[config.mk]
export PLATFORM = ihp-sg13g2
export DESIGN_NAME = umul_bi_array
export DESIGN_NICKNAME = d
export VERILOG_FILES = /design/src/rtl/umul_bi_array.sv
export SDC_FILE = /design/constraint.sdc
export NUM_CORES = 1
export LEC_CHECK = 0
export CORE_AREA = 20 20 180 215
export DETAILED_ROUTE_END_ITERATION = 12
export DIE_AREA = 0 0 200 235
export DONT_BUFFER_PORTS = 1
export GPL_ROUTABILITY_DRIVEN = 0
export PLACE_DENSITY_LB_ADDON = 0.15
export SYNTH_ARGS = -nofsm -noshare
export SYNTH_HDL_FRONTEND = slang
export SYNTH_SLANG_ARGS = --single-unit
[constraint.sdc]
create_clock -name iClk -period 3.5 [get_ports iClk]
set_clock_uncertainty 0.2 [all_clocks]
set_input_delay 0.525 -clock iClk [delete_from_list [all_inputs] [get_ports iClk]]
set_output_delay 0.525 -clock iClk [all_outputs]
set_load 0.05 [all_outputs]
[src/rtl/umul_bi_array.sv]
// umul_bi_array: multi-lane unary stochastic multiplier with Sobol weight streams and a one-period run window.
// Define UMUL_ACC_EN to build the per-lane ones-counters; without it oAcc is tied to zero.
`default_nettype none

module sobolrng #(
  parameter int BITWIDTH = 8
) (
  input  logic                clk,
  input  logic                rst_n,
  input  logic                en,
  input  logic                clr,
  output logic [BITWIDTH-1:0] seq
);
  logic [BITWIDTH-1:0] idx;
  logic [BITWIDTH-1:0] onehot;
  logic [BITWIDTH-1:0] vec;

  // First Sobol dimension: XOR in the direction vector picked by the lowest zero bit of the index.
  assign onehot = ~idx & (idx + 1'b1);
  assign vec    = {<<{onehot}};

  always_ff @(posedge clk or negedge rst_n) begin
    if (!rst_n) begin
      idx <= '0;
      seq <= '0;
    end else if (clr) begin
      idx <= '0;
      seq <= '0;
    end else if (en) begin
      idx <= idx + 1'b1;
      seq <= seq ^ vec;
    end
  end
endmodule

module umul_bi_array #(
  parameter int BITWIDTH = 8,
  parameter int CHANNELS = 4
) (
  input  logic                             iClk,
  input  logic                             iRstN,
  input  logic [CHANNELS-1:0]              iA,
  input  logic [CHANNELS*BITWIDTH-1:0]     iB,
  input  logic                             iLoadB,
  input  logic                             iMode,
  input  logic                             iStart,
  output logic                             oBusy,
  output logic                             oDone,
  output logic [CHANNELS-1:0]              oMult,
  output logic [CHANNELS*(BITWIDTH+1)-1:0] oAcc
);
  localparam logic [1:0] IDLE = 2'd0;
  localparam logic [1:0] RUN  = 2'd1;
  localparam logic [1:0] DONE = 2'd2;

  logic [1:0]          state;
  logic [BITWIDTH-1:0] cnt;
  logic                mode_r;
  logic                run;
  logic                clr;
  logic                load_ok;

  assign run     = (state == RUN);
  assign clr     = (state == IDLE) & iStart;
  assign load_ok = iLoadB & ((state == IDLE) | (state == DONE));
  assign oBusy   = run | (state == DONE);
  assign oDone   = (state == DONE);

  always_ff @(posedge iClk or negedge iRstN) begin
    if (!iRstN) begin
      state  <= IDLE;
      cnt    <= '0;
      mode_r <= 1'b0;
    end else begin
      case (state)
        IDLE: begin
          if (iStart) begin
            state  <= RUN;
            cnt    <= '0;
            mode_r <= iMode;
          end
        end
        RUN: begin
          cnt <= cnt + 1'b1;
          if (cnt == {BITWIDTH{1'b1}}) state <= DONE;
        end
        DONE:    state <= IDLE;
        default: state <= IDLE;
      endcase
    end
  end

  for (genvar i = 0; i < CHANNELS; i++) begin : g_lane
    logic [BITWIDTH-1:0] b_r;
    logic [BITWIDTH-1:0] seq_top;
    logic [BITWIDTH-1:0] seq_bot;
    logic                gt_top;
    logic                gt_bot;

    always_ff @(posedge iClk or negedge iRstN) begin
      if (!iRstN)       b_r <= '0;
      else if (load_ok) b_r <= iB[i*BITWIDTH +: BITWIDTH];
    end

    // Each RNG only steps on the input value it serves, so each sees its own full sequence.
    sobolrng #(.BITWIDTH(BITWIDTH)) u_top (
      .clk   (iClk),
      .rst_n (iRstN),
      .en    (~iA[i] & run),
      .clr   (clr),
      .seq   (seq_top)
    );

    sobolrng #(.BITWIDTH(BITWIDTH)) u_bot (
      .clk   (iClk),
      .rst_n (iRstN),
      .en    (iA[i] & run),
      .clr   (clr),
      .seq   (seq_bot)
    );

    assign gt_top   = (b_r > seq_top);
    assign gt_bot   = (b_r > seq_bot);
    assign oMult[i] = mode_r ? ((iA[i] & gt_bot) | (~iA[i] & ~gt_top))
                             : (iA[i] & gt_bot);

`ifdef UMUL_ACC_EN
    logic [BITWIDTH:0] acc;

    always_ff @(posedge iClk or negedge iRstN) begin
      if (!iRstN)   acc <= '0;
      else if (clr) acc <= '0;
      else if (run) acc <= acc + {{BITWIDTH{1'b0}}, oMult[i]};
    end

    assign oAcc[i*(BITWIDTH+1) +: BITWIDTH+1] = acc;
`else
    assign oAcc[i*(BITWIDTH+1) +: BITWIDTH+1] = '0;
`endif
  end
endmodule

`default_nettype wire

Word level (Yosys, flattened, before mapping):

Index checks and enable logic that the tools add are counted.

* register bits: 171
* output and inout bits: 42

* bitwise gates (word level): 56
* eq/ne operators: 5
* reduce and logical (&&, ||, !) cells: 13
* add/subtract/negate cells: 9
* multiplexer cells: 41
* magnitude comparators: 8

Operators by type and width (number)
* two-way mux 8 bit: 33
* adder 8 x 1 -> 8 bit, second input constant: 9
* bitwise AND 8 bit: 8
* greater-than comparator 8 bit: 8
* inverter 8 bit: 8
* bitwise XOR 8 bit: 8
* bitwise AND 1 bit: 18
* nonzero test 2 bit: 9
* case mux 8 bit (2 select lines): 1
* equality test 8 bit, second input constant: 1
* inverter 1 bit: 8
* OR 1 bit: 6
* AND reduction 2 bit: 3
* two-way mux 1 bit: 4
* two-way mux 2 bit: 2
* case mux 2 bit (2 select lines): 1
* equality test 2 x 1 -> 1 bit, second input constant: 1
* equality test 2 bit, second input constant: 1
* zero test 2 bit: 1
* != test 2 x 1 -> 1 bit, second input constant: 1
* != test 2 bit, second input constant: 1

Logic depth before layout (Yosys ltp):

Gate-level depths: netlist (run 1).

* depth in word-level cells: 5
* depth in mapped cells: 10
* gate-level depth less buffers: 7

Hierarchy:

A second synthesis (run 1) with hierarchy kept.

* cell total of the unflattened synthesis: 1040
* area, all modules: 16777.4 sq um

By module, submodules not included
* sobolrng: cells an instance 72, area each 1330.0 sq um, seq. area each 783.8 sq um, times used 8
* umul_bi_array: cells an instance 464, area each 6137.7 sq um, seq. area each 2106.5 sq um, times used 1

Worst setup path before layout (run 1):

Ideal clock, no wire load.

* path kind: input port to output port
* from: input iA[2]
* to: output oMult[2]
* stages: 8
* arrival time: 1.466 ns
* path buffers: 1
* data required time: 2.775 ns
* setup slack: 1.309 ns
* cell sequence: buf_8 nand3b_1 nor2_1 a21oi_1 a22oi_1 a21o_1 o21ai_1 nand4_1

* cells in the longest elaborated chain, start to end: 4
* elaborated cells between the ends (all ways): 5

Ends and longest elaborated chain
* start, declared: RTL line 42 `input logic [CHANNELS-1:0] iA,`
* inverter 1 bit: RTL line 124 `assign oMult[i] = mode_r ? ((iA[i] & gt_bot) | (~iA[i] & ~gt_top))`
* bitwise AND 1 bit: RTL line 124
* OR 1 bit: RTL line 124
* two-way mux 1 bit *: RTL line 124
* end, declared: RTL line 49 `output logic [CHANNELS-1:0] oMult,`

Mark *: on every way between the ends. The rest lies on a longest branch, timed or not.

Final worst setup path (run 1):

* from: register g_lane[2].b_r[7]
* to: output oMult[2]

* cells in the longest elaborated chain, start to end: 5
* elaborated cells between the ends (all ways): 7

Ends and longest elaborated chain
* start, declared: RTL line 94 `logic [BITWIDTH-1:0] b_r;`
* start signal, assigned: RTL line 102 `else if (load_ok) b_r <= iB[i*BITWIDTH +: BITWIDTH];`
* greater-than comparator 8 bit: RTL line 122 `assign gt_top = (b_r > seq_top);`
* inverter 1 bit: RTL line 124
* bitwise AND 1 bit: RTL line 124
* OR 1 bit: RTL line 124
* two-way mux 1 bit *: RTL line 124

Marks and branches as above.

==> metrics.yaml, run 1 <==
globalRouteTotalUtil_pct: 7.40
synth_area_leaders: "dfrbpq_1 (51%), xnor2_1 (9.4%), nor2_1 (8.1%)"
die_height_um: 235
coreArea_um2: 30200
worst-setup-path-type: "flip-flop to output pin"
avgSynthCellArea_um2: 16.4
hpwl_detailed_um: 17900
grt_pass1_wl_um: 40500
metal4_wirelength_um: 237
fin_ws_ps: 973
clkSinkCount: 171
yosysTopAreaCell: "dfrbpq_1"
routed-via-count: 6267
ys_seq_area_share_pct: 50.6
die_area_um2: 47000
synth_top_cell_area_share_pct: 50.6
power_leakage_nw: 871
overflow: 0
totalWireLength_um: 25300
pins_over_their_fanout_limit: 1
ctsRootBufferMaster: "buf_8"
port_buffers: 0
power.density_nw_per_um2: 391
areaGrowthSynthToFinish_pct: 8.23
cts_hold_buffers: 0
cp_data_required_time_ps: 2770
setup_total_negative_slack_ps: 0
number_of_global_route_vias_before_repair: 6478
placement_rows: 50
max_freq_mhz: 396
final_net_count: 1088
worst_setup_path_start_kind: "flip-flop"
route.detailed.drc: 0
top_signal_layer_used: "Metal5"
detailed_route_vias_per_instance: 5.93
slew_violations: 0
run_status: "complete, but fails checks"
tritoncts: "done"
post_synth_inst_count: 1008
timing.final.hold_violations: 0
n_tap_cell: 0
cts.repair.resized: 0
cts_max_path_buffers: 3
clock_pin_slew_reported_for_the_worst_setup_and_hold_paths_after_clock_tree_synthesis_ps: 30
worstHoldPathType: "input port to flip-flop"
violations: "fanout limit"
drtPass1Iterations: 4
number_of_storage_elements_in_the_synthesis_netlist: 171
antenna_found_initial: 0
maxcap_viol_count: 0
worst_setup_path_end_kind: "output pin"
finalCriticalPeriod_ps: 2530
num-fill-cells: 1577
layout_commonest_cell: "nor2_1"
initial_utilization_pct: 54.8
total_routed_wire_length_on_the_metal2_layer_um: 13800
setup_repair_after_global_routing_missed_its_margin: "no"
detail_route.wl_per_cell_um: 23.9
multiInputGateArea_um2: 7190
pin_count_of_the_biggest_net_entering_global_routing: 172
cts_inserted_buffers: 49
drive_gt1_share_pct: 5.49
floorplan.io_pins: 83
antenna_violating_nets_post_route: 0
fin_crit_sh_pct: 72.2
cts_post_setup_buffers_inserted: 0
post-place-ws_ps: 1280
area.sequential_um2: 8380
detail_route.iter0.violations: 255
count_of_different_cell_masters_after_synthesis: 32
synth_warnings: 1
finalSetupViolations: 0
netlist_area_um2: 16600
clock_tree.htree_level_count: 5
clk-insertion-delay-late_ps: 380
metal3_routed_length_um: 11200
slew_headroom_pct: 76.9
die_width_um: 200
crit_path_max_fanout: 6
worst_ep_arrival_time_ps: 1800
worst-slew-pin-transition_ps: 580
layout_common_cells: "nor2_1 (184), dfrbpq_1 (171), xnor2_1 (107), inv_1 (64), nand2_1 (50)"
antenna_cells_inserted: 0
maximum_vdd_drop_uv: 6390
-- worst paths after layout --
path                                                         start                                 end  slack, ps  cells past startpoint
worst max-delay path                  g_lane[2].b_r[7]$_DFFE_PN0P_                            oMult[2]        970                      7
min in group asynchronous                                    iRstN        g_lane[1].b_r[3]$_DFFE_PN0P_         70                      0
worst min-delay path                                         iB[5]        g_lane[0].b_r[5]$_DFFE_PN0P_         50                      2
worst max register to register                state[0]$_DFFE_PN0P_  g_lane[1].u_top.seq[0]$_DFFE_PN0P_       1570                      7
max in group asynchronous                                    iRstN  g_lane[3].u_bot.seq[4]$_DFFE_PN0P_       2800                      0
worst min register to register  g_lane[1].u_top.idx[1]$_DFFE_PN0P_  g_lane[1].u_top.idx[1]$_DFFE_PN0P_        110                      2
-- logic make-up (layout without fill, tap and decap cells) --
family                    after synthesis  in the layout  share of synthesized area (%)
muxes                                  24             24                           2.63
and+or+nand+nor                       447            447                           23.0
AOI/OAI and AO/OA                      97             97                           5.83
DFF                                   171            171                           50.6
buffers and inverters                 131            144                           5.90
xor gates and xnor gates              137            137                           12.0
other                                   1             36                         0.0439
-- synth_stat cells, drive strengths merged --
cell type and n:
inv 53, a21o 8, and2 11, tielo 1, or3 2, nand4 25
xor2 30, nand2 50, o21ai 49, mux2 24, a22oi 16, a21oi 19
xnor2 107, a221oi 5, nand2b 50, nor3 30, buf 78, nand3b 7
dfrbpq 171, and4 2, nor2 185, and3 1, nor4 9, nor2b 35
nand3 40
-- through the flow --
stage               total power [W]  hold WS (ps)  utilization [%]  cells  cell area [µm²]
floorplan                   0.00479          85.2                -   1043            16800
global placement            0.00499          98.7             54.1    996            16300
detailed placement          0.00502           101             54.1    996            16300
CTS                         0.00704          17.0             59.3   1056            17900
global route                0.00733          12.8             59.3   1056            17900
finish                      0.00700          45.4             59.3   1056            17900
-- metal layers --
layer / vias to the layer above / track usage, %
Metal4: 4 / 0
Metal2: 2760 / 18.4
Metal1: 3443 / -
Metal3: 60 / 11.9
Metal5: - / 0
-- report_power, final --
| part | switching [W] | internal [W] |
|---|---|---|
| sequential | 0.000389 | 0.00344 |
| combinational | 0.000583 | 0.000586 |
| clock | 0.000640 | 0.00137 |
| total | 0.00161 | 0.00539 |
-- worst max-delay path: stages (launching register included) --
cell and delay, ps:
dfrbpq_1 240, xnor2_1 120, nand4_1 140, nor2_1 130, nand4_1 120, a21o_1 140
o21ai_1 40, nand4_1 490
-- sequential cells by signal, indices dropped and copies added (netlist names) --
name and flops:
g_lane.b_r 32, g_lane.u_bot.idx 32, cnt 8, g_lane.u_top.seq 32, g_lane.u_bot.seq 32, g_lane.u_top.idx 32
mode_r 1, state 2
-- area by class of cell --
type / count / area share (%)
clock buffer: 49 / 8.40
clock inverter: 11 / 0.334
inverter: 53 / 1.61
multi-input combinational: 705 / 40.1
sequential: 171 / 46.8
tie: 36 / 1.46
timing repair buffer: 31 / 1.30
No activity file was read; power rests on OpenSTA's default activity.
==> run 2: changes to the inputs <==
--- a/config.mk
+++ b/config.mk
@@ -5,9 +5,10 @@
 export SDC_FILE = /design/constraint.sdc
 export NUM_CORES = 1
 export LEC_CHECK = 0
-export CORE_AREA = 20 20 180 215
+export ABC_AREA = 1
+export CORE_AREA = 20 20 179 213
 export DETAILED_ROUTE_END_ITERATION = 12
-export DIE_AREA = 0 0 200 235
+export DIE_AREA = 0 0 199 233
 export DONT_BUFFER_PORTS = 1
 export GPL_ROUTABILITY_DRIVEN = 0
 export PLACE_DENSITY_LB_ADDON = 0.15
==> constraint.sdc (replaced) <==
create_clock -name iClk -period 2.6 [get_ports iClk]
set_clock_uncertainty 0.2 [all_clocks]
set_input_delay 0.39 -clock iClk [delete_from_list [all_inputs] [get_ports iClk]]
set_output_delay 0.39 -clock iClk [all_outputs]
set_load 0.05 [all_outputs]
==> metrics.yaml, run 2 <==
antenna_found_initial: 0  # unchanged
post_synth_inst_count: 1165  # +16%
count_of_different_cell_masters_after_synthesis: 32  # unchanged
ctsRootBufferMaster: "buf_8"
run_status: "complete, but fails checks"
path_cells: "inv_1 > nand2_1 > nand2_1 > nor3_1 > nand4_1 > nor2b_1 > nor2b_1 > nand2_1 > nand2_1"
antenna_cells_inserted: 0  # unchanged
clock_power_share_pct: 29.8  # +1.2 points
areaGrowthSynthToFinish_pct: 13.3
cts_max_path_buffers: 3  # unchanged
globalRouteTotalUtil_pct: 8.17  # +0.77 points
synth_warnings: 1  # unchanged
placement.cell_area_um2: 16400  # +0.39%
ys_seq_area_share_pct: 51.2  # +0.57 points
power.share.combinational_pct: 15.2  # -1.5 points
cts_inserted_buffers: 49  # unchanged
clk-insertion-delay-late_ps: 370  # about the same
critPathCapture: "oMult[3]"
worstSetupStartpoint: "g_lane[3].b_r[1]$_DFFE_PN0P_"
worstReg2RegEnd: "g_lane[1].u_bot.seq[0]$_DFFE_PN0P_"
r2r-start: "state[0]$_DFFE_PN0P_"
maximum_vdd_drop_uv: 10700  # +68%
port_buffers: 0  # unchanged
r2r_setup_slack_ps: 670  # -900 ps
number_of_global_route_vias_before_repair: 7530  # +16%
setup_total_negative_slack_ps: 0  # unchanged
worst-setup-path-type: "flip-flop to output pin"
max_freq_mhz: 484
synth_ff_type: "dfrbpq_1"
yosysTopAreaCell: "dfrbpq_1"
synth_area_leaders: "dfrbpq_1 (51%), a21oi_1 (7.5%), nand2_1 (6.9%)"
worst-slew-pin-transition_ps: 495  # -84.5 ps
worst_setup_path_end_kind: "output pin"
antenna_violating_nets_post_route: 0  # unchanged
overflow: 0  # unchanged
cp_data_required_time_ps: 2010  # -760 ps
final_area_um2: 18500  # +3.5%
switchingPower_w: 0.00207  # +29%
initial_utilization_pct: 54.7  # -0.12 points
die_area_um2: 46400  # -1.3%
setup_repair_after_global_routing_missed_its_margin: "no"
total_routed_wire_length_on_the_metal2_layer_um: 14900  # +7.9%
coreArea_um2: 29900  # -0.90%
worst_path_most_repeated_cell: "nand2_1"
hpwl_detailed_um: 20100  # +13%
cell_internal_pwr_w: 0.00693  # +29%
totalWireLength_um: 28200  # +11%
maxcap_viol_count: 0  # unchanged
drive_gt1_share_pct: 5.91  # +0.41 points
cts.repair.resized: 0  # unchanged
worstHoldPathType: "input port to async pin"
power_leakage_nw: 821  # -5.7%
routed-via-count: 7550  # +20%
final_net_count: 1302  # +20%
pins_over_their_fanout_limit: 2  # +1
detail_route.wl_per_cell_um: 22.2  # -7.3%
pwr-share-seq_pct: 54.9  # +0.2 points
netSwitchingFraction_pct: 23.0  # about the same
grt_pass1_wl_um: 45500  # +12%
whs_ps: -44.1  # -89.4 ps
floorplan.io_pins: 83  # unchanged
top_signal_layer_used: "Metal5"
timing.final.hold_violations: 24  # +24
placement_rows: 50  # unchanged
synth_most_common_cell: "inv_1"
synth_top_cell_area_share_pct: 51.2  # +0.57 points
worst_setup_path_start_kind: "flip-flop"
worst_ep_arrival_time_ps: 1480  # -320 ps
crit_path_max_fanout: 3  # -3
route.detailed.drc: 0  # unchanged
metal3_routed_length_um: 12600  # +12%
n_tap_cell: 0  # unchanged
clkSinkCount: 171  # unchanged
slew_headroom_pct: 80.3  # +3.4 points
metal4_wirelength_um: 648  # +170%
critical_path.max_stage_delay_ps: 250  # -240 ps
avgSynthCellArea_um2: 14.0  # -14%
detailed_route_vias_per_instance: 5.94  # +0.17%
slew_violations: 0  # unchanged
clock_pin_slew_reported_for_the_worst_setup_and_hold_paths_after_clock_tree_synthesis_ps: 30  # about the same
pin_count_of_the_biggest_net_entering_global_routing: 172  # unchanged
cts_hold_buffers: 34  # +34
netlist_area_um2: 16400  # -1.1%
finalSetupViolations: 0  # unchanged
detail_route.iter0.violations: 396  # +55%
cts_post_setup_buffers_inserted: 0  # unchanged
critPathSlowestCell: "nand2_1"
clock_tree.htree_level_count: 5  # unchanged
die_width_um: 199  # -0.50%
drtPass1Iterations: 4  # unchanged
worst-r2r-cell-count: 10  # +3
tritoncts: "done"
number_of_storage_elements_in_the_synthesis_netlist: 171  # unchanged
die_height_um: 233  # -0.85%
layout_common_cells: "inv_1 (199), dfrbpq_1 (171), nand2_1 (156), nor2_1 (141), a21oi_1 (136)"
layout_commonest_cell: "inv_1"
finalCriticalPeriod_ps: 2070
fin_crit_sh_pct: 79.5
violations: "hold timing, fanout limit"
synth_commonest_cells: "inv_1 (188), dfrbpq_1 (171), nand2_1 (156)"
power.density_nw_per_um2: 485  # +24%
[run 2: routing by layer]
metal   vias up  global-route usage, %
Metal5        -                      0
Metal1     4066                      -
Metal2     3372                   20.4
Metal4        6                      0
Metal3      106                   13.0
[run 2: cell families after synthesis]
family                 count (synthesis)  synth area share, %
other                                  1               0.0443
buffers and inverters                252                 9.34
AO/OA/AOI/OAI                        226                 13.2
AND/OR/NAND/NOR                      510                 25.8
multiplexers                           2                0.222
flip-flops                           171                 51.2
XOR/XNOR                               3                0.266
[run 2: stage by stage]
stage	utilization, %	setup slack, ps	total power (W)	instances	hold WS [ps]
finish	62.0	533	0.00900	1270	-44.1
global route	62.0	361	0.00943	1270	13.7
CTS	61.9	504	0.00903	1269	0.703
detailed placement	54.8	649	0.00629	1175	75.9
global placement	54.8	700	0.00624	1175	78.8
floorplan	-	1030	0.00596	1200	62.3
[run 2: critical path: cells and delay by family (launching register included)]
kind | cells | cell delay [ps]
buffers and inverters | 1 | 70
AND/OR/NAND/NOR | 8 | 820
flip-flops | 1 | 200
[run 2: layout make-up]
type / instances / area (µm²)
flip-flops and latches: 171 / 8380
clock inverters: 11 / 59.9
repair buffers: 68 / 811
tie cells: 36 / 261
inverters: 194 / 1080
fillers: 1562 / 11400
multi-input cells: 741 / 6450
clock buffers: 49 / 1500
[run 2: worst min-delay path by stage]
stage                                       start                                  to  depth (start not counted)
2_1_floorplan  g_lane[0].u_top.seq[6]$_DFFE_PN0P_  g_lane[0].u_top.seq[6]$_DFFE_PN0P_                          1
3_3_place_gp   g_lane[2].u_top.seq[0]$_DFFE_PN0P_  g_lane[2].u_top.seq[0]$_DFFE_PN0P_                          2
3_5_place_dp   g_lane[3].u_bot.seq[7]$_DFFE_PN0P_  g_lane[3].u_bot.seq[7]$_DFFE_PN0P_                          2
4_1_cts                                     iRstN  g_lane[2].u_bot.idx[3]$_DFFE_PN0P_                          0
5_1_grt                                     iA[1]  g_lane[1].u_top.idx[0]$_DFFE_PN0P_                          3
6_report                                    iRstN  g_lane[2].u_bot.seq[5]$_DFFE_PN0P_                          0
[run 2: power groups by stage]
stage          combinational, W  sequential [W]  clock, W
6_report                0.00137         0.00494   0.00268
5_1_grt                 0.00157         0.00503   0.00284
4_1_cts                 0.00136         0.00495   0.00272
3_5_place_dp            0.00132         0.00496         0
3_3_place_gp            0.00128         0.00496         0
2_1_floorplan           0.00111         0.00485         0
==> run 3: changes to the inputs <==
--- a/config.mk
+++ b/config.mk
@@ -5,10 +5,10 @@
 export SDC_FILE = /design/constraint.sdc
 export NUM_CORES = 1
 export LEC_CHECK = 0
-export ABC_AREA = 1
-export CORE_AREA = 20 20 179 213
+export ABC_AREA = 0
+export CORE_AREA = 20 20 180 215
 export DETAILED_ROUTE_END_ITERATION = 12
-export DIE_AREA = 0 0 199 233
+export DIE_AREA = 0 0 200 235
 export DONT_BUFFER_PORTS = 1
 export GPL_ROUTABILITY_DRIVEN = 0
 export PLACE_DENSITY_LB_ADDON = 0.15
==> constraint.sdc (replaced) <==
create_clock -name iClk -period 2.1 [get_ports iClk]
set_clock_uncertainty 0.2 [all_clocks]
set_input_delay 0.315 -clock iClk [delete_from_list [all_inputs] [get_ports iClk]]
set_output_delay 0.315 -clock iClk [all_outputs]
set_load 0.05 [all_outputs]
==> metrics.yaml, run 3 (synthesis results as in run 1) <==
ctsRootBufferMaster: "buf_8"
worstReg2RegEnd: "g_lane[3].u_top.seq[0]$_DFFE_PN0P_"
violations: "hold timing, fanout limit"
worst-r2r-cell-count: 7  # -3
power_leakage_nw: 838  # +2.1%
fin_crit_sh_pct: 94.6
die_area_um2: 47000  # +1.4%
clock_power_share_pct: 28.2  # -1.6 points
layout_common_cells: "nor2_1 (184), dfrbpq_1 (158), xnor2_1 (107), inv_1 (63), nand2_1 (50)"
globalRouteTotalUtil_pct: 7.51  # -0.65 points
initial_utilization_pct: 54.8  # +0.12 points
antenna_cells_inserted: 0  # unchanged
r2r-start: "state[1]$_DFFE_PN0P_"
route.detailed.drc: 0  # unchanged
worst_setup_path_end_kind: "output pin"
coreArea_um2: 30200  # +0.91%
port_buffers: 0  # unchanged
placement_rows: 50  # unchanged
detailed_route_vias_per_instance: 5.81  # -2.3%
whs_ps: -102  # -58.2 ps
n_tap_cell: 0  # unchanged
netSwitchingFraction_pct: 23.1  # +0.048 points
final_net_count: 1147  # -12%
switchingPower_w: 0.00273  # +32%
antenna_violating_nets_post_route: 0  # unchanged
cts_inserted_buffers: 49  # unchanged
pins_over_their_fanout_limit: 1  # -1
die_width_um: 200  # +0.50%
timing.final.hold_violations: 148  # +520%
setup_repair_after_global_routing_missed_its_margin: "yes"
setup_total_negative_slack_ps: 0  # unchanged
drtPass1Iterations: 4  # unchanged
areaGrowthSynthToFinish_pct: 13.5
detail_route.iter0.violations: 259  # -35%
number_of_global_route_vias_before_repair: 6558  # -13%
power.share.combinational_pct: 17.7  # +2.5 points
clkSinkCount: 171  # unchanged
max_freq_mhz: 503
worstHoldPathType: "input port to async pin"
overflow: 0  # unchanged
totalWireLength_um: 26400  # -6.3%
finalCriticalPeriod_ps: 1990
pin_count_of_the_biggest_net_entering_global_routing: 151  # -12%
worst-setup-path-type: "flip-flop to output pin"
power.density_nw_per_um2: 630  # +30%
cell_internal_pwr_w: 0.00910  # +31%
worst_ep_arrival_time_ps: 1470  # about the same
pwr-share-seq_pct: 54.1  # -0.8 points
floorplan.io_pins: 83  # unchanged
maximum_vdd_drop_uv: 10200  # -4.9%
die_height_um: 235  # +0.86%
routed-via-count: 6473  # -14%
final_area_um2: 18800  # +1.2%
run_status: "complete, but fails checks"
hpwl_detailed_um: 18500  # -7.9%
cts_max_path_buffers: 3  # unchanged
r2r_setup_slack_ps: 330  # -340 ps
crit_path_max_fanout: 4  # +1
drive_gt1_share_pct: 7.53  # +1.6 points
placement.cell_area_um2: 16400  # +0.17%
maxcap_viol_count: 0  # unchanged
finalSetupViolations: 0  # unchanged
layout_commonest_cell: "nor2_1"
clock_tree.htree_level_count: 5  # unchanged
clk-insertion-delay-late_ps: 370  # about the same
clock_pin_slew_reported_for_the_worst_setup_and_hold_paths_after_clock_tree_synthesis_ps: 30  # about the same
slew_violations: 0  # unchanged
worst_setup_path_start_kind: "flip-flop"
grt_pass1_wl_um: 41400  # -9.0%
worst-slew-pin-transition_ps: 417  # -78.5 ps
antenna_found_initial: 0  # unchanged
cp_data_required_time_ps: 1580  # -430 ps
slew_headroom_pct: 83.4  # +3.1 points
detail_route.wl_per_cell_um: 23.7  # +6.8%
tritoncts: "done"
-- run 3: cell types whose count changed in the layout (fill, tap and decap cells not counted), sizes merged, moves of 31 or more --
cell	before	now
a21oi	137	19
nand2b	15	50
nand2	158	50
nor2	154	185
nor3	105	30
inv	205	64
xnor2	0	107
-- run 3: what timing repair did --
action / CTS / global route
setup buffers: 0 / 3
hold endpoints to repair: 98 / 1
hold buffers: 39 / 1
endpoints found under the setup margin: 2 / 4
gates resized for setup: 2 / 21
pin swaps: 0 / 8
-- run 3: layout make-up --
cell class / instances / area (µm²)
fillers: 1491 / 11400
flip-flops and latches: 171 / 8400
multi-input cells: 705 / 7220
clock buffers: 49 / 1500
repair buffers: 90 / 1050
inverters: 53 / 290
tie cells: 36 / 261
clock inverters: 11 / 59.9
-- run 3: worst max-delay path by stage --
stage                                             from                                  to  slack [ps]  cells after the start
global placement          g_lane[2].b_r[7]$_DFFE_PN0P_                            oMult[2]         390                      8
detailed placement                state[1]$_DFFE_PN0P_  g_lane[3].u_top.seq[0]$_DFFE_PN0P_         330                      7
CTS                       g_lane[0].b_r[6]$_DFFE_PN0P_                            oMult[0]           1                      8
floorplan                 g_lane[2].b_r[7]$_DFFE_PN0P_                            oMult[2]         290                      8
global route        g_lane[2].u_bot.seq[7]$_DFFE_PN0P_                            oMult[2]         -20                      8
finish                    g_lane[2].b_r[0]$_DFFE_PN0P_                            oMult[2]         110                      8
-- run 3: power by group through the flow --
stage	clock network [W]	registers, W	logic, W
finish	0.00333	0.00640	0.00210
global route	0.00350	0.00651	0.00233
CTS	0.00337	0.00640	0.00205
global placement	0	0.00640	0.00193
floorplan	0	0.00618	0.00180
detailed placement	0	0.00642	0.00197
-- run 3: through the flow --
| stage | std cells | utilization, % | power [W] | hold slack (ps) | setup WS [ps] |
|---|---|---|---|---|---|
| finish | 1115 | 62.2 | 0.0118 | -102 | 113 |
| global route | 1115 | 62.2 | 0.0123 | 79.1 | -24.8 |
| CTS | 1107 | 61.7 | 0.0118 | 50.6 | 1.27 |
| detailed placement | 1008 | 54.4 | 0.00840 | 110 | 333 |
| global placement | 1008 | 54.4 | 0.00833 | 101 | 388 |
| floorplan | 1043 | - | 0.00798 | 85.2 | 290 |
-- run 3: worst max-delay path: stages, from the launching register on --
cell      delay (ps)
dfrbpq_2         190
nor2b_2          130
a221oi_1          90
a22oi_1          120
a22oi_1          100
nand3b_1         140
nand3_1           70
nand4_1          120
buf_4            130
-- run 3: layer usage --
layer	share of wire (%)	global-route usage, %	routed length, µm	up-vias
Metal2	56	19.4	14800	2840
Metal3	43	11.5	11200	63
Metal4	1.2	0	329	0
Metal5	0	0	0	-
Metal1	-	-	-	3570
